`src/rtl/vmchin_pkg.sv`:
```
// Shared constants and types for the coin payer and the vending-machine side.
// Latency: n/a (package only).
// Backpressure: n/a.
package vmchin_pkg;

    // Purchase price in rupees; 3 bits holds any paid amount (max 4).
    localparam logic [2:0] PRICE     = 3'd3;
    localparam logic [2:0] COIN1_VAL = 3'd1;
    localparam logic [2:0] COIN2_VAL = 3'd2;

    typedef enum logic [1:0] {
        ST_IDLE = 2'd0,
        ST_COIN = 2'd1,
        ST_WAIT = 2'd2
    } state_t;

    // Total rupee value of a wallet (max 15 + 30 = 45).
    function automatic logic [5:0] wallet_value(input logic [3:0] n1,
                                                input logic [3:0] n2);
        return {2'b00, n1} + {1'b0, n2, 1'b0};
    endfunction

endpackage

```
`src/rtl/vmchin_payer_if.sv`:
```
// Handshake bundle between the payer and the vending machine / wallet loader.
// Latency: n/a (wires only).
// Backpressure: none; all strobes are single-cycle pulses.
// Ports: load/n1_load/n2_load/start/pr/re toward the payer (slave inputs);
//        rs1/rs2/busy/done/fail/w1/w2/chg_cnt from the payer (slave outputs).
interface vmchin_payer_if;
    logic       load;
    logic [3:0] n1_load;
    logic [3:0] n2_load;
    logic       start;
    logic       pr;
    logic       re;
    logic       rs1;
    logic       rs2;
    logic       busy;
    logic       done;
    logic       fail;
    logic [3:0] w1;
    logic [3:0] w2;
    logic [7:0] chg_cnt;

    modport slave (
        input  load, n1_load, n2_load, start, pr, re,
        output rs1, rs2, busy, done, fail, w1, w2, chg_cnt
    );

    modport master (
        output load, n1_load, n2_load, start, pr, re,
        input  rs1, rs2, busy, done, fail, w1, w2, chg_cnt
    );
endinterface

```
`src/rtl/vmchin_payer.sv`:
```
// Pays a fixed price from a 1/2-rupee wallet, one coin every 2 cycles, then waits for release.
// Latency: coin pulse 1 cycle after COIN entry; done/fail pulse 1 cycle after the deciding sample.
// Backpressure: none; start/load outside IDLE are dropped, no purchase is queued.
// Ports: clk, rst (async active-high), bus (vmchin_payer_if.slave).
// Optional: VMPAY_CHANGE_CHECK_EN makes a wrong change return at release a failure.
module vmchin_payer
    import vmchin_pkg::*;
#(
    parameter int TIMEOUT = 4
) (
    input  logic           clk,
    input  logic           rst,
    vmchin_payer_if.slave  bus
);

    localparam int             TW       = (TIMEOUT > 1) ? $clog2(TIMEOUT) : 1;
    localparam logic [TW-1:0]  TMO_LAST = TW'(TIMEOUT - 1);

    state_t        state_q, state_d;
    logic [2:0]    paid_q,  paid_d;
    logic [TW-1:0] tmo_q,   tmo_d;
    logic          rs1_q,   rs1_d;
    logic          rs2_q,   rs2_d;
    logic          done_q,  done_d;
    logic          fail_q,  fail_d;
    logic [3:0]    w1_q,    w1_d;
    logic [3:0]    w2_q,    w2_d;
    logic [7:0]    chg_q,   chg_d;

    logic [2:0]    remain;
    logic          pick2;
    logic          change_ok;

    always_comb begin
        state_d = state_q;
        paid_d  = paid_q;
        tmo_d   = tmo_q;
        rs1_d   = 1'b0;
        rs2_d   = 1'b0;
        done_d  = 1'b0;
        fail_d  = 1'b0;
        w1_d    = w1_q;
        w2_d    = w2_q;
        chg_d   = chg_q;

        // Only meaningful in COIN, where paid never exceeds PRICE.
        remain = PRICE - paid_q;
        // Prefer a 2-rupee coin while 2+ is still owed; also use one for the
        // last rupee when no 1-rupee coin is left (overpays by one).
        pick2  = ((remain >= 3'd2) && (w2_q != 4'd0)) ||
                 ((remain == 3'd1) && (w1_q == 4'd0));

`ifdef VMPAY_CHANGE_CHECK_EN
        // Change is owed exactly when one rupee was overpaid.
        change_ok = (bus.re == (paid_q == (PRICE + 3'd1)));
`else
        change_ok = 1'b1;
`endif

        case (state_q)
            ST_IDLE: begin
                if (bus.load) begin
                    w1_d = bus.n1_load;
                    w2_d = bus.n2_load;
                end else if (bus.start) begin
                    if (wallet_value(w1_q, w2_q) < {3'b000, PRICE}) begin
                        fail_d = 1'b1;
                    end else begin
                        paid_d  = 3'd0;
                        tmo_d   = '0;
                        state_d = ST_COIN;
                    end
                end
            end
            ST_COIN: begin
                if (pick2) begin
                    rs2_d  = 1'b1;
                    w2_d   = w2_q - 4'd1;
                    paid_d = paid_q + COIN2_VAL;
                end else begin
                    rs1_d  = 1'b1;
                    w1_d   = w1_q - 4'd1;
                    paid_d = paid_q + COIN1_VAL;
                end
                tmo_d   = '0;
                state_d = ST_WAIT;
            end
            ST_WAIT: begin
                if (bus.pr) begin
                    // Change is banked even when the purchase is judged failed.
                    if (bus.re) begin
                        if (w1_q != 4'hF) begin
                            w1_d = w1_q + 4'd1;
                        end
                        chg_d = chg_q + 8'd1;
                    end
                    if ((paid_q >= PRICE) && change_ok) begin
                        done_d = 1'b1;
                    end else begin
                        fail_d = 1'b1;
                    end
                    state_d = ST_IDLE;
                end else if (bus.re) begin
                    fail_d  = 1'b1;
                    state_d = ST_IDLE;
                end else if (paid_q < PRICE) begin
                    state_d = ST_COIN;
                end else if (tmo_q == TMO_LAST) begin
                    fail_d  = 1'b1;
                    tmo_d   = '0;
                    state_d = ST_IDLE;
                end else begin
                    tmo_d = tmo_q + 1'b1;
                end
            end
            default: begin
                state_d = ST_IDLE;
            end
        endcase
    end

    always_ff @(posedge clk or posedge rst) begin
        if (rst) begin
            state_q <= ST_IDLE;
            paid_q  <= 3'd0;
            tmo_q   <= '0;
            rs1_q   <= 1'b0;
            rs2_q   <= 1'b0;
            done_q  <= 1'b0;
            fail_q  <= 1'b0;
            w1_q    <= 4'd0;
            w2_q    <= 4'd0;
            chg_q   <= 8'd0;
        end else begin
            state_q <= state_d;
            paid_q  <= paid_d;
            tmo_q   <= tmo_d;
            rs1_q   <= rs1_d;
            rs2_q   <= rs2_d;
            done_q  <= done_d;
            fail_q  <= fail_d;
            w1_q    <= w1_d;
            w2_q    <= w2_d;
            chg_q   <= chg_d;
        end
    end

    assign bus.rs1     = rs1_q;
    assign bus.rs2     = rs2_q;
    assign bus.busy    = (state_q != ST_IDLE);
    assign bus.done    = done_q;
    assign bus.fail    = fail_q;
    assign bus.w1      = w1_q;
    assign bus.w2      = w2_q;
    assign bus.chg_cnt = chg_q;

endmodule

```
`src/flat_wrapper.sv`:
```
// flat-port wrapper written by rule: the top's interface ports become plain ports
module vmchin_payer_flat import vmchin_pkg::*;
#(
    parameter int TIMEOUT = 4
)
  (clk, rst, bus_load, bus_n1_load, bus_n2_load, bus_start, bus_pr, bus_re, bus_rs1, bus_rs2, bus_busy, bus_done, bus_fail, bus_w1, bus_w2, bus_chg_cnt);
  vmchin_payer_if bus_i ();
  input  logic clk;
  input  logic rst;
  input wire logic [$bits(bus_i.load)-1:0] bus_load;
  input wire logic [$bits(bus_i.n1_load)-1:0] bus_n1_load;
  input wire logic [$bits(bus_i.n2_load)-1:0] bus_n2_load;
  input wire logic [$bits(bus_i.start)-1:0] bus_start;
  input wire logic [$bits(bus_i.pr)-1:0] bus_pr;
  input wire logic [$bits(bus_i.re)-1:0] bus_re;
  output wire logic [$bits(bus_i.rs1)-1:0] bus_rs1;
  output wire logic [$bits(bus_i.rs2)-1:0] bus_rs2;
  output wire logic [$bits(bus_i.busy)-1:0] bus_busy;
  output wire logic [$bits(bus_i.done)-1:0] bus_done;
  output wire logic [$bits(bus_i.fail)-1:0] bus_fail;
  output wire logic [$bits(bus_i.w1)-1:0] bus_w1;
  output wire logic [$bits(bus_i.w2)-1:0] bus_w2;
  output wire logic [$bits(bus_i.chg_cnt)-1:0] bus_chg_cnt;
  assign bus_i.load = bus_load;
  assign bus_i.n1_load = bus_n1_load;
  assign bus_i.n2_load = bus_n2_load;
  assign bus_i.start = bus_start;
  assign bus_i.pr = bus_pr;
  assign bus_i.re = bus_re;
  assign bus_rs1 = bus_i.rs1;
  assign bus_rs2 = bus_i.rs2;
  assign bus_busy = bus_i.busy;
  assign bus_done = bus_i.done;
  assign bus_fail = bus_i.fail;
  assign bus_w1 = bus_i.w1;
  assign bus_w2 = bus_i.w2;
  assign bus_chg_cnt = bus_i.chg_cnt;
  vmchin_payer #(.TIMEOUT(TIMEOUT)) u_core (.clk(clk), .rst(rst), .bus(bus_i));
endmodule
```
`config.mk`:
```
export PLATFORM = ihp-sg13g2
export DESIGN_NAME = vmchin_payer_flat
export DESIGN_NICKNAME = d
export VERILOG_FILES = /design/src/rtl/vmchin_pkg.sv /design/src/rtl/vmchin_payer_if.sv /design/src/rtl/vmchin_payer.sv /design/src/flat_wrapper.sv
export SDC_FILE = /design/constraint.sdc
export NUM_CORES = 1
export LEC_CHECK = 0
export BUFFER_PORTS_ARGS = -buffer_cell sg13g2_buf_2
export CAP_MARGIN = 10
export CORE_UTILIZATION = 50
export CTS_CLUSTER_SIZE = 5
export DETAILED_ROUTE_END_ITERATION = 8
export GPL_TIMING_DRIVEN = 0
export HOLD_SLACK_MARGIN = 0.08
export PLACE_DENSITY = 0.86
export SYNTH_ARGS = -nofsm -noshare
export SYNTH_HDL_FRONTEND = slang
export SYNTH_SLANG_ARGS = --single-unit
```
`constraint.sdc`:
```
create_clock -name clk -period 1 [get_ports clk]
set_input_delay 0.1 -clock clk [delete_from_list [all_inputs] [get_ports clk]]
set_output_delay 0.1 -clock clk [all_outputs]
set_load 0.02 [all_outputs]
```
`ihp-sg13g2_excerpts/config.mk`:
```
# Excerpt of ihp-sg13g2/config.mk
# A value set with ?= is a default, which the design's own settings replace.
export DONT_USE_CELLS += \
sg13g2_lgcp_1 \
sg13g2_sighold \
sg13g2_slgcp_1 \
sg13g2_dfrbp_2
export CORE_MARGIN ?= 17.5
export PLACE_DENSITY ?= 0.65
export MIN_ROUTING_LAYER    ?= Metal2
export MAX_ROUTING_LAYER    ?= Metal5
```
`ihp-sg13g2_excerpts/tech.lef`:
```
# Excerpt of ihp-sg13g2/lef/sg13g2_tech.lef
LAYER Metal2
  TYPE ROUTING ;
  DIRECTION VERTICAL ;
  PITCH 0.48 ;
  WIDTH 0.20 ;
END Metal2
LAYER Metal3
  TYPE ROUTING ;
  DIRECTION HORIZONTAL ;
  PITCH 0.42 ;
  WIDTH 0.20 ;
END Metal3
LAYER Metal4
  TYPE ROUTING ;
  DIRECTION VERTICAL ;
  PITCH 0.48 ;
  WIDTH 0.20 ;
END Metal4
LAYER Metal5
  TYPE ROUTING ;
  DIRECTION HORIZONTAL ;
  PITCH 0.42 ;
  WIDTH 0.20 ;
END Metal5
# Excerpt of ihp-sg13g2/lef/sg13g2_stdcell.lef
SITE CoreSite
  CLASS CORE ;
  SIZE 0.48 BY 3.78 ;
END CoreSite
```
`ihp-sg13g2_excerpts/setRC.tcl`:
```
# Excerpt of ihp-sg13g2/setRC.tcl
# Resistance in kohm and capacitance in pF, per um of wire. Final timing uses extracted values instead.
set_layer_rc -layer Metal2 -resistance 2.53519E-03 -capacitance 1.69121E-04
set_layer_rc -layer Metal3 -resistance 1.54329E-03 -capacitance 1.82832E-04
set_layer_rc -layer Metal4 -resistance 6.31424E-04 -capacitance 1.66454E-04
set_layer_rc -layer Metal5 -resistance 6.84051E-04 -capacitance 8.57431E-05
set_wire_rc -signal -resistance 2.07259E-03 -capacitance 1.73072E-04
set_wire_rc -clock -resistance 2.48603E-03 -capacitance 1.44812E-04
```
`ihp-sg13g2_excerpts/cells.lib`:
```
/* An excerpt, not the whole library; the values are those that the flow read. Cells: for some kinds
   of gate, the type with the most total area after synthesis of the first run. It also covers part
   of the worst setup path after layout of the first run. Some of that path's arcs have their delay
   table, in full. Everything else is left out. */
/* ihp-sg13g2/lib/sg13g2_stdcell_typ_1p20V_25C.lib */
library (sg13g2_stdcell_typ_1p20V_25C) {
  delay_model : table_lookup;
  capacitive_load_unit (1,pf);
  leakage_power_unit : "1pW";
  time_unit : "1ns";
  voltage_unit : "1V";
  nom_temperature : 25;
  nom_voltage : 1.2;
  operating_conditions (sg13g2_stdcell_typ_1p20V_25C) {
    process : 1;
    temperature : 25;
    voltage : 1.2;
  }
  lu_table_template (TIMING_DELAY_7x7ds1) {
    variable_1 : input_net_transition;
    variable_2 : total_output_net_capacitance;
  }
  cell (sg13g2_a21oi_1) {
    area : 9.072;
    cell_leakage_power : 114.477;
    pin (Y) {
      direction : "output";
      function : "!((A1*A2)+B1)";
    }
    pin (A1) {
      direction : "input";
      capacitance : 0.00301392;
      rise_capacitance : 0.00298592;
      fall_capacitance : 0.00304192;
    }
    pin (A2) {
      direction : "input";
      capacitance : 0.00304949;
      rise_capacitance : 0.00309582;
      fall_capacitance : 0.00300316;
    }
    pin (B1) {
      direction : "input";
      capacitance : 0.00287829;
      rise_capacitance : 0.0029488;
      fall_capacitance : 0.00280779;
    }
  }
  cell (sg13g2_dfrbpq_1) {
    area : 48.9888;
    cell_leakage_power : 510.516;
    pin (Q) {
      direction : "output";
      function : "IQ";
    }
    pin (CLK) {
      direction : "input";
      capacitance : 0.00276968;
      rise_capacitance : 0.00296935;
      fall_capacitance : 0.00253673;
    }
    pin (D) {
      direction : "input";
      capacitance : 0.00141962;
      rise_capacitance : 0.00140953;
      fall_capacitance : 0.00142972;
    }
    pin (RESET_B) {
      direction : "input";
      capacitance : 0.00508666;
      rise_capacitance : 0.00509659;
      fall_capacitance : 0.00507838;
    }
    ff (IQ,IQN) {
      clear : "RESET_B'";
      clocked_on : "CLK";
      next_state : "D";
    }
  }
  cell (sg13g2_dfrbpq_2) {
    area : 50.8032;
    pin (Q) {
      direction : "output";
      function : "IQ";
      timing () {
        related_pin : "CLK";
        timing_sense : non_unate;
        timing_type : rising_edge;
        cell_rise (TIMING_DELAY_7x7ds1) {
          index_1 ("0.0186, 0.0966, 0.174, 0.3294, 0.6408, 1.263, 2.5074");
          index_2 ("0.001, 0.0468, 0.078, 0.1296, 0.216, 0.36, 0.6");
          values ( \
            "0.167479, 0.239245, 0.282804, 0.354412, 0.474129, 0.673521, 1.006", \
            "0.205028, 0.276785, 0.320311, 0.392013, 0.511729, 0.711206, 1.04357", \
            "0.230715, 0.302456, 0.345941, 0.417511, 0.537241, 0.736556, 1.0695", \
            "0.269105, 0.340814, 0.384362, 0.455974, 0.575667, 0.774967, 1.10725", \
            "0.3243, 0.396061, 0.439583, 0.511148, 0.630938, 0.830225, 1.16242", \
            "0.400433, 0.47233, 0.515871, 0.587529, 0.707205, 0.906748, 1.23883", \
            "0.502744, 0.575123, 0.618683, 0.690349, 0.810033, 1.00941, 1.34157" \
          );
        }
      }
    }
    pin (CLK) {
      direction : "input";
      capacitance : 0.00277906;
      rise_capacitance : 0.00297907;
      fall_capacitance : 0.00254571;
    }
    pin (D) {
      direction : "input";
      capacitance : 0.00142328;
      rise_capacitance : 0.00141333;
      fall_capacitance : 0.00143324;
    }
    pin (RESET_B) {
      direction : "input";
      capacitance : 0.00513072;
      rise_capacitance : 0.00514108;
      fall_capacitance : 0.00512209;
    }
    ff (IQ,IQN) {
      clear : "RESET_B'";
      clocked_on : "CLK";
      next_state : "D";
    }
  }
  cell (sg13g2_nand3_1) {
    area : 9.072;
    cell_leakage_power : 87.1848;
    pin (Y) {
      direction : "output";
      function : "!(A*B*C)";
    }
    pin (A) {
      direction : "input";
      capacitance : 0.00287977;
      rise_capacitance : 0.00291574;
      fall_capacitance : 0.0028438;
    }
    pin (B) {
      direction : "input";
      capacitance : 0.00300949;
      rise_capacitance : 0.00311491;
      fall_capacitance : 0.00290407;
    }
    pin (C) {
      direction : "input";
      capacitance : 0.00297917;
      rise_capacitance : 0.00310025;
      fall_capacitance : 0.00285809;
    }
  }
  cell (sg13g2_nand4_1) {
    area : 10.8864;
    pin (Y) {
      direction : "output";
      function : "!(A*B*C*D)";
      timing () {
        related_pin : "A";
        timing_sense : negative_unate;
        timing_type : combinational;
        cell_fall (TIMING_DELAY_7x7ds1) {
          index_1 ("0.0186, 0.0966, 0.174, 0.3294, 0.6408, 1.263, 2.5074");
          index_2 ("0.001, 0.0234, 0.039, 0.0648, 0.108, 0.18, 0.3");
          values ( \
            "0.0571422, 0.23621, 0.358715, 0.560983, 0.899797, 1.46363, 2.40448", \
            "0.0832838, 0.269501, 0.392465, 0.595222, 0.934148, 1.49842, 2.43911", \
            "0.101703, 0.302745, 0.426483, 0.629321, 0.968394, 1.53301, 2.47339", \
            "0.128065, 0.362824, 0.492718, 0.69756, 1.03638, 1.60097, 2.54196", \
            "0.166688, 0.458366, 0.607765, 0.829731, 1.17673, 1.74079, 2.68016", \
            "0.222943, 0.598115, 0.783269, 1.04512, 1.43144, 2.02012, 2.9652", \
            "0.306275, 0.798252, 1.03454, 1.36326, 1.83016, 2.50546, 3.51282" \
          );
        }
      }
    }
    pin (A) {
      direction : "input";
      capacitance : 0.00287103;
      rise_capacitance : 0.00290247;
      fall_capacitance : 0.00283958;
    }
    pin (B) {
      direction : "input";
      capacitance : 0.00301034;
      rise_capacitance : 0.00310698;
      fall_capacitance : 0.00291369;
    }
    pin (C) {
      direction : "input";
      capacitance : 0.00302907;
      rise_capacitance : 0.00313842;
      fall_capacitance : 0.00291972;
    }
    pin (D) {
      direction : "input";
      capacitance : 0.00299934;
      rise_capacitance : 0.00312127;
      fall_capacitance : 0.00287742;
    }
  }
  cell (sg13g2_nor2_1) {
    area : 7.2576;
    cell_leakage_power : 82.9235;
    pin (Y) {
      direction : "output";
      function : "!(A+B)";
    }
    pin (A) {
      direction : "input";
      capacitance : 0.00304068;
      rise_capacitance : 0.00301218;
      fall_capacitance : 0.00306918;
    }
    pin (B) {
      direction : "input";
      capacitance : 0.00291906;
      rise_capacitance : 0.00299277;
      fall_capacitance : 0.00284534;
    }
  }
  cell (sg13g2_o21ai_1) {
    area : 9.072;
    cell_leakage_power : 126.64;
    pin (Y) {
      direction : "output";
      function : "!((A1+A2)*B1)";
    }
    pin (A1) {
      direction : "input";
      capacitance : 0.00337155;
      rise_capacitance : 0.00346418;
      fall_capacitance : 0.00327892;
    }
    pin (A2) {
      direction : "input";
      capacitance : 0.0033406;
      rise_capacitance : 0.00352754;
      fall_capacitance : 0.00315366;
    }
    pin (B1) {
      direction : "input";
      capacitance : 0.00320963;
      rise_capacitance : 0.00329962;
      fall_capacitance : 0.00311964;
    }
  }
}
```
# Word-level counts from Yosys, hierarchy flattened
# Index checks and enable logic that the tools add are counted.
[word_totals]
ff_bits = 27
latch_bits = 0
ramBits = 0
rom_bits = 0
input_bits = 14
out_inout_bits = 21
word_cells = 102
mem_count = 0
[op_classes]
n_addsub = 9
mul = 0
n_div = 0
n_lt_le_gt_ge = 4
n_eq_ne = 18
shifts = 0
n_mux = 46
bitwise_logic = 0
reduce_logical = 15
[ops]
columns = ["operator", "count"]
rows = [
  ["2-bit two-way mux", 14],
  ["4-bit two-way mux", 7],
  ["2-bit inequality test (second input constant)", 10],
  ["1-bit two-way mux", 15],
  ["3-bit two-way mux", 4],
  ["2-bit case mux with 3 select lines", 2],
  ["4-bit case mux with 3 select lines", 1],
  ["8-bit by 1-bit adder with 8-bit output (second input constant)", 1],
  ["4-bit case mux with 2 select lines", 1],
  ["4-bit AND reduction", 2],
  ["4-bit by 1-bit subtractor with 4-bit output (second input constant)", 2],
  ["7-bit AND reduction", 1],
  ["4-bit by 5-bit adder with 6-bit output", 1],
  ["3-bit by 2-bit >= comparator with 1-bit output (second input constant)", 2],
  ["6-bit by 2-bit less-than comparator with 1-bit output (second input constant)", 1],
  ["3-bit case mux with 2 select lines", 1],
  ["3-bit AND reduction", 2],
  ["6-bit AND reduction", 1],
  ["5-bit by 3-bit inequality test with 1-bit output (second input constant)", 1],
  ["4-bit by 1-bit adder with 4-bit output (second input constant)", 1],
  ["2-bit equality test (second input constant)", 2],
  ["4-bit logical NOT", 1],
  ["2-bit by 1-bit inequality test with 1-bit output (second input constant)", 2],
  ["4-bit inequality test (second input constant)", 1],
  ["14 further kinds", 16],
]

# Longest topological paths before layout
# Gate-level depths: netlist of the first run.
[logic_depth]
word_depth = 6
mapped_depth = 7
depth_no_buf = 5

# Least setup slack after synthesis of the first run
# OpenSTA, ideal clock, no wires.
[synth_timing]
path_type = "register to register"
start = "reg u_core.w2_q[0] (netlist: u_core.bus.w2[0])"
end = "reg u_core.w1_q[3] (netlist: u_core.bus.w1[3])"
setup_time_ps = 128
arrival_ps = 893
required_ps = 872
slack_ps = -21
stages_incl_launch_ff = 7
n_path_buf = 1
period_less_slack_ps = 1021
cell_sequence = "dfrbpq_1 > or4_1 > nor2b_2 > nor3_2 > buf_8 > or2_1 > o21ai_1"
[synth_via]
elab_chain_len = 5
[synth_lines]
columns = ["item", "line", "source"]
rows = [
  ["start, declared", "vmchin_payer.sv:27", "logic [3:0] w2_q, w2_d;"],
  ["start signal, assigned", "vmchin_payer.sv:143", "w2_q <= w2_d;"],
  ["4-bit nonzero test", "vmchin_payer.sv:50", "pick2 = ((remain >= 3'd2) && (w2_q != 4'd0)) ||"],
  ["1-bit logical AND", "vmchin_payer.sv:50", ""],
  ["1-bit logical OR", "vmchin_payer.sv:50", ""],
  ["2-bit inequality test (no line)", "-", ""],
  ["6-bit AND reduction (no line)", "-", ""],
  ["end signal, assigned", "vmchin_payer.sv:142", "w1_q <= w1_d;"],
  ["end, declared", "vmchin_payer.sv:26", "logic [3:0] w1_q, w1_d;"],
]
# Every way passes these cells.
# A chain may end at the register's enable or synchronous reset.

# Worst setup path after layout of the first run
[layout_timing]
start = "reg u_core.w1_q[1] (netlist: u_core.bus.w1[1])"
end = "reg u_core.w1_q[2] (netlist: u_core.bus.w1[2])"
[layout_via]
elab_chain_len = 5
elab_cells_between_ends = 14
classes_between = "add/sub: 2; eq/ne: 3; mux: 5; reduce/logical: 4"
[layout_lines]
columns = ["item", "line"]
rows = [
  ["4-bit by 1-bit adder with 4-bit output / 4-bit logical NOT (equally long branches)", "vmchin_payer.sv:93, vmchin_payer.sv:51"],
  ["4-bit two-way mux / 1-bit logical AND (equally long branches)", "vmchin_payer.sv:92, vmchin_payer.sv:51"],
  ["4-bit two-way mux / 1-bit logical OR (equally long branches)", "vmchin_payer.sv:91, vmchin_payer.sv:50"],
  ["4-bit two-way mux / 2-bit inequality test (equally long branches)", "-"],
  ["4-bit case mux with 3 select lines / 6-bit AND reduction (equally long branches)", "-"],
]
# Several ways; a longest one is shown, not always the timed one. The select of a mux whose other input is x is not followed.

# Use of the excerpt's cells after synthesis of the first run
[synth_cells_by_type]
columns = ["cell_type", "count", "total_area_um2"]
rows = [
  ["dfrbpq_1", 27, 1322.7],
  ["o21ai_1", 27, 244.9],
  ["nand3_1", 12, 108.9],
  ["nor2_1", 14, 101.6],
  ["a21oi_1", 10, 90.7],
  ["nand4_1", 4, 43.5],
  ["other types (29)", 100, 1131.9],
  ["total", 194, 3044.3],
]

# Cell delays on the worst setup path of the routed design of the first run
# Extracted parasitics: loads include the wires, and delays are computed at the effective capacitance, not at the whole load.
[layout_launch]
path_type = "register to register"
launch_clock_arrival_ns = 0.1995
[layout_path_arcs]
columns = ["cell_type", "pins", "edge_in_out", "input_wire_delay_ns", "in_slew_ns", "fanout", "output_load_pF", "arc_delay_ns"]
rows = [
  ["dfrbpq_2", "CLK -> Q", "rise -> rise", 0.0000, 0.0469, 3, 0.0233, 0.2158],
  ["buf_8", "A -> X", "rise -> rise", 0.0004, 0.0590, 3, 0.0314, 0.0873],
  ["buf_16", "A -> X", "rise -> rise", 0.0004, 0.0299, 7, 0.0357, 0.0682],
  ["nand4_1", "A -> Y", "rise -> fall", 0.0004, 0.0230, 1, 0.0084, 0.1182],
  ["and4_2", "C -> X", "fall -> fall", 0.0001, 0.1276, 4, 0.0200, 0.1670],
  ["nor2_2", "A -> Y", "fall -> rise", 0.0003, 0.0483, 5, 0.0258, 0.1248],
  ["buf_1", "A -> X", "rise -> rise", 0.0002, 0.1256, 1, 0.0116, 0.1222],
  ["nor2_1", "B -> Y", "rise -> fall", 0.0003, 0.0580, 1, 0.0056, 0.0460],
  ["a22oi_1", "B2 -> Y", "fall -> rise", 0.0000, 0.0343, 1, 0.0026, 0.0641],
]
[layout_path_end]
arrival_ns = 1.2153
required_ns = 1.0756
slack_ns = -0.1397

==> flow_summary.yaml, run 1 <==
global_route:
  first_pass_grt_wire_length_um: 11850
  groute.usage.overall_pct: 8.400
  first_global_vias: 1801
  grt_antenna_before_repair: 0
  grt_start_max_net_pins: 9
  globalRouteOverflowTotal: 0
run_status:
  failing_checks: "setup timing"
  outcome: "finished with violations"
yosys:
  synth.ff_latch_count: 27
  synth.lib_cells_used.distinct: 35
  synthesis.area_um2: 3045
  synthFlopType: "sg13g2_dfrbpq_1"
  ys_seq_area_share_pct: 43.45
  mean_cell_area_of_the_mapped_netlist_um2: 15.69
  synth.yosys.warnings: 1
  syn_inst: 194
  syn_nets: 208
finish:
  most-common-layout-cells: "48 x sg13g2_buf_1, 42 x sg13g2_buf_2, 27 x sg13g2_o21ai_1"
  synthToLayoutAreaGrowth_pct: 35.40
  drive_gt1_share_pct: 33.22
  filler_cell_count: 256
  multi_input_comb_area_um2: 1589
  number_of_diodes: 0
  finalNetCount: 308
  seq_area_um2: 1344
  mostFrequentLayoutCell: "sg13g2_buf_1"
power_and_ir_drop:
  p_per_area_nw_per_um2: 1381
  p_total_w: 0.005694
  vdd.ir_drop.worst_mv: 29.22
  static-leakage-power_nw: 145.7
drt:
  drt_pre_antenna_iters: 4
  drt_wl_total_um: 8236
  metal3_wirelength_um: 3212
  wl_metal2_um: 4260
  antenna_violating_nets_post_route: 0
  wl_per_cell_um: 27.92
  detailed_route_iter0_violations: 148
  metal4WireLength_um: 748
  detail_route.drc_violations: 0
  route.vias.total: 1942
  routed_via_density: 6.583
timing:
  skew_ps: 11.86
  finalCriticalPeriod_ps: 1140
  period_share_pct: 114.0
  fanout_violations: 0
  finalSetupTns_ps: -1669
  timing.final.setup_violations: 18
  fmax_ghz: 0.8774
  worst_slew_margin_rel_pct: 89.47
  final_hold_viol_count: 0
  timing_max_transition_violations_final: 0
  worst-slew-pin-transition_ps: 264.0
  unrepaired_setup_endpoints_after_global_routing: "yes"
  fin_ws_ps: -139.7
floorplan:
  fp-row-count: 20
  well_tap_count: 0
  design.core.area_um2: 5879
  die_area_um2: 12780
  ios: 35
  dieWidth_um: 113.0
  chipHeight_um: 113.0
  initial_utilization_pct: 51.79
min_path:
  holdCritPathClass: "in -> reg"
place:
  dp.final_hpwl_um: 4942
  buffer_ports.inserted: 34
  place.gp.congestion: 0.4963
clocking:
  cts.sinks: 27
  tritoncts.num_buffers: 5
  ctsHoldBuffers: 0
  cts.htree.levels: 2
  clkLatencyLatePin_ps: 210
  root_buffer: "sg13g2_buf_4"
  clk_transition_reported_paths_ps: 50
  cts_tree: "built"
  maximum_buffer_depth_of_the_clock_tree: 2
worst_setup_path:
  critPathMaxFanout: 7
  critical_path_class: "reg -> reg"
  cp.required_ps: 1080
  crit_path_end_kind: "flop"
  arrival_ps: 1220
  setup.worst_path.start_class: "flop"
flow_run:
  cap_violations: 0
## power breakdown
group | internal (W) | switching (W)
Sequential | 0.00200 | 0.000250
Combinational | 0.00141 | 0.00156
Clock | 0.000211 | 0.000257
Total | 0.00362 | 0.00207
## per-stage QoR
step / worst slack [ps] / area, um2 / std cells / utilization, % / hold slack [ps]
finish: -139.7 / 4122 / 295 / 70.12 / 98.16
global route: -205.4 / 4122 / 295 / 70.12 / 100.9
floorplan: 8.930 / 3050 / 194 / - / 190.5
detailed placement: -272.9 / 3453 / 241 / 58.73 / 275.6
CTS: -82.14 / 3988 / 284 / 67.84 / 91.81
global placement: -85.29 / 3358 / 228 / 57.13 / 269.2
## cell families after synthesis
family	synth area share (%)
multiplexers	1.788
flip-flops	43.45
AO/OA/AOI/OAI	17.16
AND/OR/NAND/NOR	27.24
buffers and inverters	6.079
XOR/XNOR	4.291
## cells in the mapped netlist (4+ instances only)
library cell      n  area, um2
sg13g2_o21ai_1   27      244.9
sg13g2_a21oi_1   10      90.72
sg13g2_xnor2_1    6      87.09
sg13g2_nand2_1   13      94.35
sg13g2_nor3_1     8      72.58
sg13g2_nor4_1     4      43.55
sg13g2_inv_1      9      48.99
sg13g2_nand4_1    4      43.55
sg13g2_and2_1     5      45.36
sg13g2_nor2_1    14      101.6
sg13g2_nand3_1   12      108.9
sg13g2_a22oi_1    7      75.94
sg13g2_dfrbpq_1  27       1323
## path summary, 6_finish.rpt
kind	start	end	slack, ps	cells past startpoint
worst max-delay path	u_core.bus.w1[1]	u_core.bus.w1[2]	-140	8
max in group asynchronous	rst	u_core.bus.chg_cnt[4]	330	4
worst max register to register	u_core.bus.w1[1]	u_core.bus.w1[2]	-140	8
min in group asynchronous	rst	u_core.state_q[0]	280	3
worst min-delay path	bus_pr	u_core.bus.done	100	2
worst min register to register	u_core.bus.chg_cnt[7]	u_core.bus.chg_cnt[7]	310	1
## worst max-delay path, cell delays in order (launching register included)
cell and delay [ps]:
sg13g2_dfrbpq_2 220, sg13g2_buf_8 90, sg13g2_buf_16 70, sg13g2_nand4_1 120, sg13g2_and4_2 170, sg13g2_nor2_2 120, sg13g2_buf_1 120, sg13g2_nor2_1 50
sg13g2_a22oi_1 60
## registers in the layout (all words and copies together), names as in the netlist
register,flops
u_core.tmo_q,2
u_core.bus.done,1
u_core.bus.w2,4
u_core.bus.chg_cnt,8
u_core.bus.rs1,1
u_core.bus.rs2,1
u_core.paid_q,3
u_core.bus.fail,1
u_core.state_q,2
u_core.bus.w1,4
## layout make-up
type                       count  area share (%)
clock inverter                 1          0.1320
clock buffer                   7           2.113
buffer                         7           3.389
timing repair buffer          94           21.79
sequential                    27           32.61
multi-input combinational    149           38.56
inverter                      10           1.408
## routing by layer
layer   share of wire, %  GRT usage, %
Metal2                52         23.20
Metal3                39         11.57
Metal4               9.1        0.3028
Metal5              0.18             0
## repair_timing
item,4_1_cts,5_1_grt
resized for setup,37,15
endpoints found under the setup margin,23,24
pin swaps,29,21
setup buffers,35,14
No activity file was read; power rests on OpenSTA's default activity.
==> inputs of run 2 (changes only) <==
--- a/config.mk
+++ b/config.mk
@@ -16,3 +16,4 @@
 export SYNTH_ARGS = -nofsm -noshare
 export SYNTH_HDL_FRONTEND = slang
 export SYNTH_SLANG_ARGS = --single-unit
+export TNS_END_PERCENT = 20
==> constraint.sdc (replaced) <==
create_clock -name clk -period 0.94 [get_ports clk]
set_input_delay 0.094 -clock clk [delete_from_list [all_inputs] [get_ports clk]]
set_output_delay 0.094 -clock clk [all_outputs]
set_load 0.02 [all_outputs]
==> run 2 against run 1 <==
The run still ends with setup timing unresolved. Final cell count down 9.8%. Die area unchanged. Final area is 4.7% lower. Worst hold slack improved by 5.4 ps.
==> flow_summary.yaml, run 2 (synthesized netlist as in run 1, its figures left out) <==
run_status:
  outcome: "finished with violations"
  failing_checks: "setup timing"
worst_setup_path:
  critPathMaxFanout: 4
  crit_path_end_kind: "flop"
  cp.required_ps: 1020
  critical_path_class: "reg -> reg"
  setup.worst_path.start_class: "flop"
  arrival_ps: 1200
timing:
  timing_max_transition_violations_final: 0
  fanout_violations: 0
  timing.final.setup_violations: 19
  worst-slew-pin-transition_ps: 237.5
  skew_ps: 7.325
  fmax_ghz: 0.8962
  final_hold_viol_count: 0
  period_share_pct: 118.7
  fin_ws_ps: -175.8
  unrepaired_setup_endpoints_after_global_routing: "yes"
  worst_slew_margin_rel_pct: 90.53
  holdWs_ps: 103.6
  finalCriticalPeriod_ps: 1116
global_route:
  groute.usage.overall_pct: 7.850
  grt_start_max_net_pins: 9
  first_pass_grt_wire_length_um: 10980
  globalRouteOverflowTotal: 0
  grt_antenna_before_repair: 0
  first_global_vias: 1674
power_and_ir_drop:
  swShare_pct: 34.70
  cellInternalPower_w: 0.003801
  pwr-share-clk_pct: 7.9
  netSwitchingPower_w: 0.002019
  power.share.sequential_pct: 41.4
  p_per_area_nw_per_um2: 1482
  vdd.ir_drop.worst_mv: 14.87
  static-leakage-power_nw: 151.6
  combinational_share_of_power_pct: 50.8
clocking:
  tritoncts.num_buffers: 5
  cts_tree: "built"
  root_buffer: "sg13g2_buf_4"
  clk_transition_reported_paths_ps: 50
  cts.htree.levels: 2
  maximum_buffer_depth_of_the_clock_tree: 2
  cts.sinks: 27
  clkLatencyLatePin_ps: 200
  ctsHoldBuffers: 0
floorplan:
  dieWidth_um: 113.0
  fp-row-count: 20
  initial_utilization_pct: 51.79
  design.core.area_um2: 5879
  die_area_um2: 12780
  well_tap_count: 0
  ios: 35
  chipHeight_um: 113.0
drt:
  drt_pre_antenna_iters: 4
  antenna_violating_nets_post_route: 0
  detail_route.drc_violations: 0
  route.vias.total: 1743
  detailed_route_iter0_violations: 208
  drt_wl_total_um: 6972
  wl_per_cell_um: 26.21
  routed_via_density: 6.553
finish:
  synthToLayoutAreaGrowth_pct: 29.02
  final_core_util_pct: 66.82
  number_of_diodes: 0
  drive_gt1_share_pct: 33.83
  finish.instance_area_um2: 3928
  multi_input_comb_area_um2: 1559
  seq_area_um2: 1339
  most-common-layout-cells: "40 x sg13g2_buf_2, 27 x sg13g2_o21ai_1, 20 x sg13g2_buf_1"
  finalNetCount: 280
  largest_register_ff_count: 8
  mostFrequentLayoutCell: "sg13g2_buf_2"
  filler_cell_count: 288
place:
  placed_cell_area_um2: 3464
  dp.final_hpwl_um: 4999
  place.gp.congestion: 0.4884
  buffer_ports.inserted: 34
min_path:
  holdCritPathClass: "in -> reg"
flow_run:
  cap_violations: 0
run 2: changes by cell type in the layout (fill, tap and decap cells not counted), sizes merged:
cell / previous run / this run
buf: 108 / 79
run 2: per-stage QoR:
stage	worst slack, ps	total power (W)	std cells	setup TNS [ps]
2_1_floorplan	-21.55	0.003902	194	-139.5
3_3_place_gp	-116.9	0.004474	228	-2657
3_5_place_dp	-364.9	0.004630	241	-6370
4_1_cts	-158.0	0.005707	264	-1963
5_1_grt	-252.2	0.006159	266	-3731
6_report	-175.8	0.005820	266	-2189
run 2: final timing paths:
path	start	endpoint	slack, ps	depth (start not counted)
min in group asynchronous	rst	u_core.bus.done	280	3
min reg2reg	u_core.bus.chg_cnt[7]	u_core.bus.chg_cnt[7]	290	1
max reg2reg	u_core.bus.w1[0]	u_core.paid_q[1]	-180	8
max in group asynchronous	rst	u_core.bus.w1[2]	90	5
max	u_core.bus.w1[0]	u_core.paid_q[1]	-180	8
min	bus_pr	u_core.bus.done	100	2
run 2: area by class of cell:
| class | instances | area share [%] |
|---|---|---|
| Sequential cell | 27 | 34.09 |
| Buffer | 8 | 3.788 |
| Timing Repair Buffer | 65 | 18.80 |
| Clock inverter | 1 | 0.1386 |
| Inverter | 10 | 1.478 |
| Multi-Input combinational cell | 149 | 39.68 |
| Clock buffer | 6 | 2.032 |
run 2: metal layers:
layer / routed length [um] / part of all wire (%) / track usage (%)
Metal2: 3532 / 51 / 20.86
Metal3: 2951 / 42 / 11.65
Metal4: 488 / 7.0 / 0
Metal5: 0 / 0 / 0
run 2: critical path, cell delays in order (launching register included):
cell             delay, ps
sg13g2_dfrbpq_2        210
sg13g2_buf_8            90
sg13g2_buf_16           70
sg13g2_o21ai_1         170
sg13g2_nand3_1         120
sg13g2_o21ai_1         100
sg13g2_buf_2           120
sg13g2_o21ai_1          70
sg13g2_o21ai_1          40
run 2: power by group through the flow:
stage               clock (W)  combinational (W)  sequential (W)
floorplan                   0            0.00139         0.00251
global placement            0            0.00207         0.00240
detailed placement          0            0.00220         0.00243
CTS                  0.000468            0.00282         0.00242
global route         0.000509            0.00320         0.00245
finish               0.000459            0.00295         0.00241
run 2: timing repair:
action | 4_1_cts | 5_1_grt
gates cloned | 0 | 0
resized for setup | 35 | 3
setup buffers | 16 | 2
endpoints found under the setup margin | 24 | 24
pin swaps | 17 | 13
==> inputs of run 3 (changes only) <==
==> constraint.sdc (replaced) <==
create_clock -name clk -period 0.94 [get_ports clk]
set_input_delay 0 -clock clk [delete_from_list [all_inputs] [get_ports clk]]
set_output_delay 0 -clock clk [all_outputs]
set_load 0.02 [all_outputs]
==> run 3 against run 2 <==
The flow still finishes with violations (setup timing). Sequential share of layout area fell by 1.7 points. Maximum frequency is 3.2% lower. Clock power grew 0.9%. Critical path type unchanged. Largest power group unchanged.
==> flow_summary.yaml, run 3 (synthesized netlist as in run 1, its figures left out) <==
floorplan:
  ios: 35
  die_area_um2: 12780
  fp-row-count: 20
  initial_utilization_pct: 51.79
  dieWidth_um: 113.0
  design.core.area_um2: 5879
  chipHeight_um: 113.0
  well_tap_count: 0
clocking:
  maximum_buffer_depth_of_the_clock_tree: 2
  root_buffer: "sg13g2_buf_4"
  cts.sinks: 27
  clk_transition_reported_paths_ps: 60
  cts.htree.levels: 2
  cts_tree: "built"
  tritoncts.num_buffers: 5
  clkLatencyLatePin_ps: 210
global_route:
  globalRouteOverflowTotal: 0
  grt_start_max_net_pins: 9
  first_global_vias: 1760
  groute.usage.overall_pct: 8.162
  grt_antenna_before_repair: 0
  first_pass_grt_wire_length_um: 11430
worst_setup_path:
  critical_path_class: "reg -> reg"
  critical_path_buf_inv_count: 2
  cp_slowest_stage_delay_ps: 210
  setup.worst_path.start_class: "flop"
  critPathMaxFanout: 4
  crit_path_end_kind: "flop"
  timing.critical_path.cells: "buf_8 > buf_16 > nand4_1 > and4_2 > o21ai_1 > o21ai_1 > nand3_1"
  cp.required_ps: 1000
  cp_top_family: "simple AND/OR/NAND/NOR gates"
  critical-path-slowest-cell: "sg13g2_dfrbpq_2"
  arrival_ps: 1210
  cp_common_cell: "sg13g2_o21ai_1"
finish:
  most-common-layout-cells: "42 x sg13g2_buf_2, 27 x sg13g2_o21ai_1, 25 x sg13g2_buf_1"
  mostFrequentLayoutCell: "sg13g2_buf_2"
  final_core_util_pct: 70.43
  synthToLayoutAreaGrowth_pct: 36.00
  number_of_diodes: 0
  drive_gt1_share_pct: 33.45
  finalNetCount: 295
  largest_register_ff_count: 8
drt:
  drt_wl_total_um: 7578
  detail_route.drc_violations: 0
  routed_via_density: 6.644
  drt_pre_antenna_iters: 4
  route.vias.total: 1867
  antenna_violating_nets_post_route: 0
  detailed_route_iter0_violations: 156
  wl_per_cell_um: 26.97
timing:
  timing.final.setup_violations: 22
  fanout_violations: 0
  finalCriticalPeriod_ps: 1152
  worst-slew-pin-transition_ps: 242.8
  final_hold_viol_count: 0
  fin_ws_ps: -212.4
  fmax_ghz: 0.8678
  timing_max_transition_violations_final: 0
  period_share_pct: 122.6
  finalSetupTns_ps: -2558
  skew_ps: 11.45
  worst_slew_margin_rel_pct: 90.32
  unrepaired_setup_endpoints_after_global_routing: "yes"
place:
  dp_slack_ps: -364.9
  buffer_ports.inserted: 34
  dp.final_hpwl_um: 4999
  place.gp.congestion: 0.4884
power_and_ir_drop:
  p_total_w: 0.005980
  p_per_area_nw_per_um2: 1444
  power.share.sequential_pct: 40.0
  vdd.ir_drop.worst_mv: 17.51
  pwr-share-clk_pct: 7.7
  cellInternalPower_w: 0.003850
  static-leakage-power_nw: 144.9
  swShare_pct: 35.61
  netSwitchingPower_w: 0.002129
  combinational_share_of_power_pct: 52.2
run_status:
  outcome: "finished with violations"
  failing_checks: "setup timing"
min_path:
  holdCritPathClass: "in -> reg"
flow_run:
  cap_violations: 0
## run 3: changes by cell type in the layout (fill, tap and decap cells not counted), sizes merged
cell | before | now
buf | 79 | 85
dlygate4sd3 | 0 | 9
## run 3: path summary, 6_finish.rpt
kind	slack [ps]	cells after the start	start	endpoint
setup / recovery	-210	7	u_core.bus.w1[1]	u_core.bus.w1[1]
max in group asynchronous	180	5	rst	u_core.bus.w1[2]
min in group asynchronous	190	3	rst	u_core.bus.done
setup reg to reg	-210	7	u_core.bus.w1[1]	u_core.bus.w1[1]
hold reg to reg	290	1	u_core.bus.chg_cnt[7]	u_core.bus.chg_cnt[7]
hold / removal	90	3	bus_pr	u_core.bus.fail
## run 3: worst min-delay path, cell delays in order
cell and delay [ps]:
sg13g2_buf_2 80, sg13g2_a22oi_1 70, sg13g2_a21o_1 120
## run 3: per-stage QoR
| step | area [um2] | std cells | hold slack, ps |
|---|---|---|---|
| CTS | 4048 | 275 | 90.23 |
| global route | 4140 | 281 | 101.9 |
| detailed placement | 3464 | 241 | 215.9 |
| floorplan | 3061 | 194 | 90.47 |
| finish | 4140 | 281 | 94.68 |
| global placement | 3369 | 228 | 213.3 |
## run 3: routing by layer
layer   GRT usage [%]  wire (um)  share of wire (%)
Metal3          11.88       3127                 41
Metal5              0          0                  0
Metal2          21.57       3856                 51
Metal4         0.4164        594                7.8
## run 3: area by class of cell
cell class | count | area [um2]
buffer | 8 | 148.8
clock buffer | 6 | 79.83
clock inverter | 1 | 5.443
fill | 259 | 1738
inverter | 10 | 56.25
multi-input combinational | 149 | 1582
sequential | 27 | 1339
timing repair buffer | 80 | 929.0
## run 3: power by group through the flow
stage	sequential, W	combinational [W]	clock (W)
6_report	0.00239	0.00312	0.000463
5_1_grt	0.00243	0.00334	0.000508
4_1_cts	0.00242	0.00283	0.000468
3_5_place_dp	0.00243	0.00220	0
3_3_place_gp	0.00240	0.00207	0
2_1_floorplan	0.00251	0.00139	0
## run 3: what timing repair did
item                                   CTS  global route
hold buffers                             9             0
setup endpoints to repair               24            26
endpoints found under the hold margin    8             0
resized for setup                       33             6
pin swaps                               17            12
gates cloned                             0             0
setup buffers                           18             6
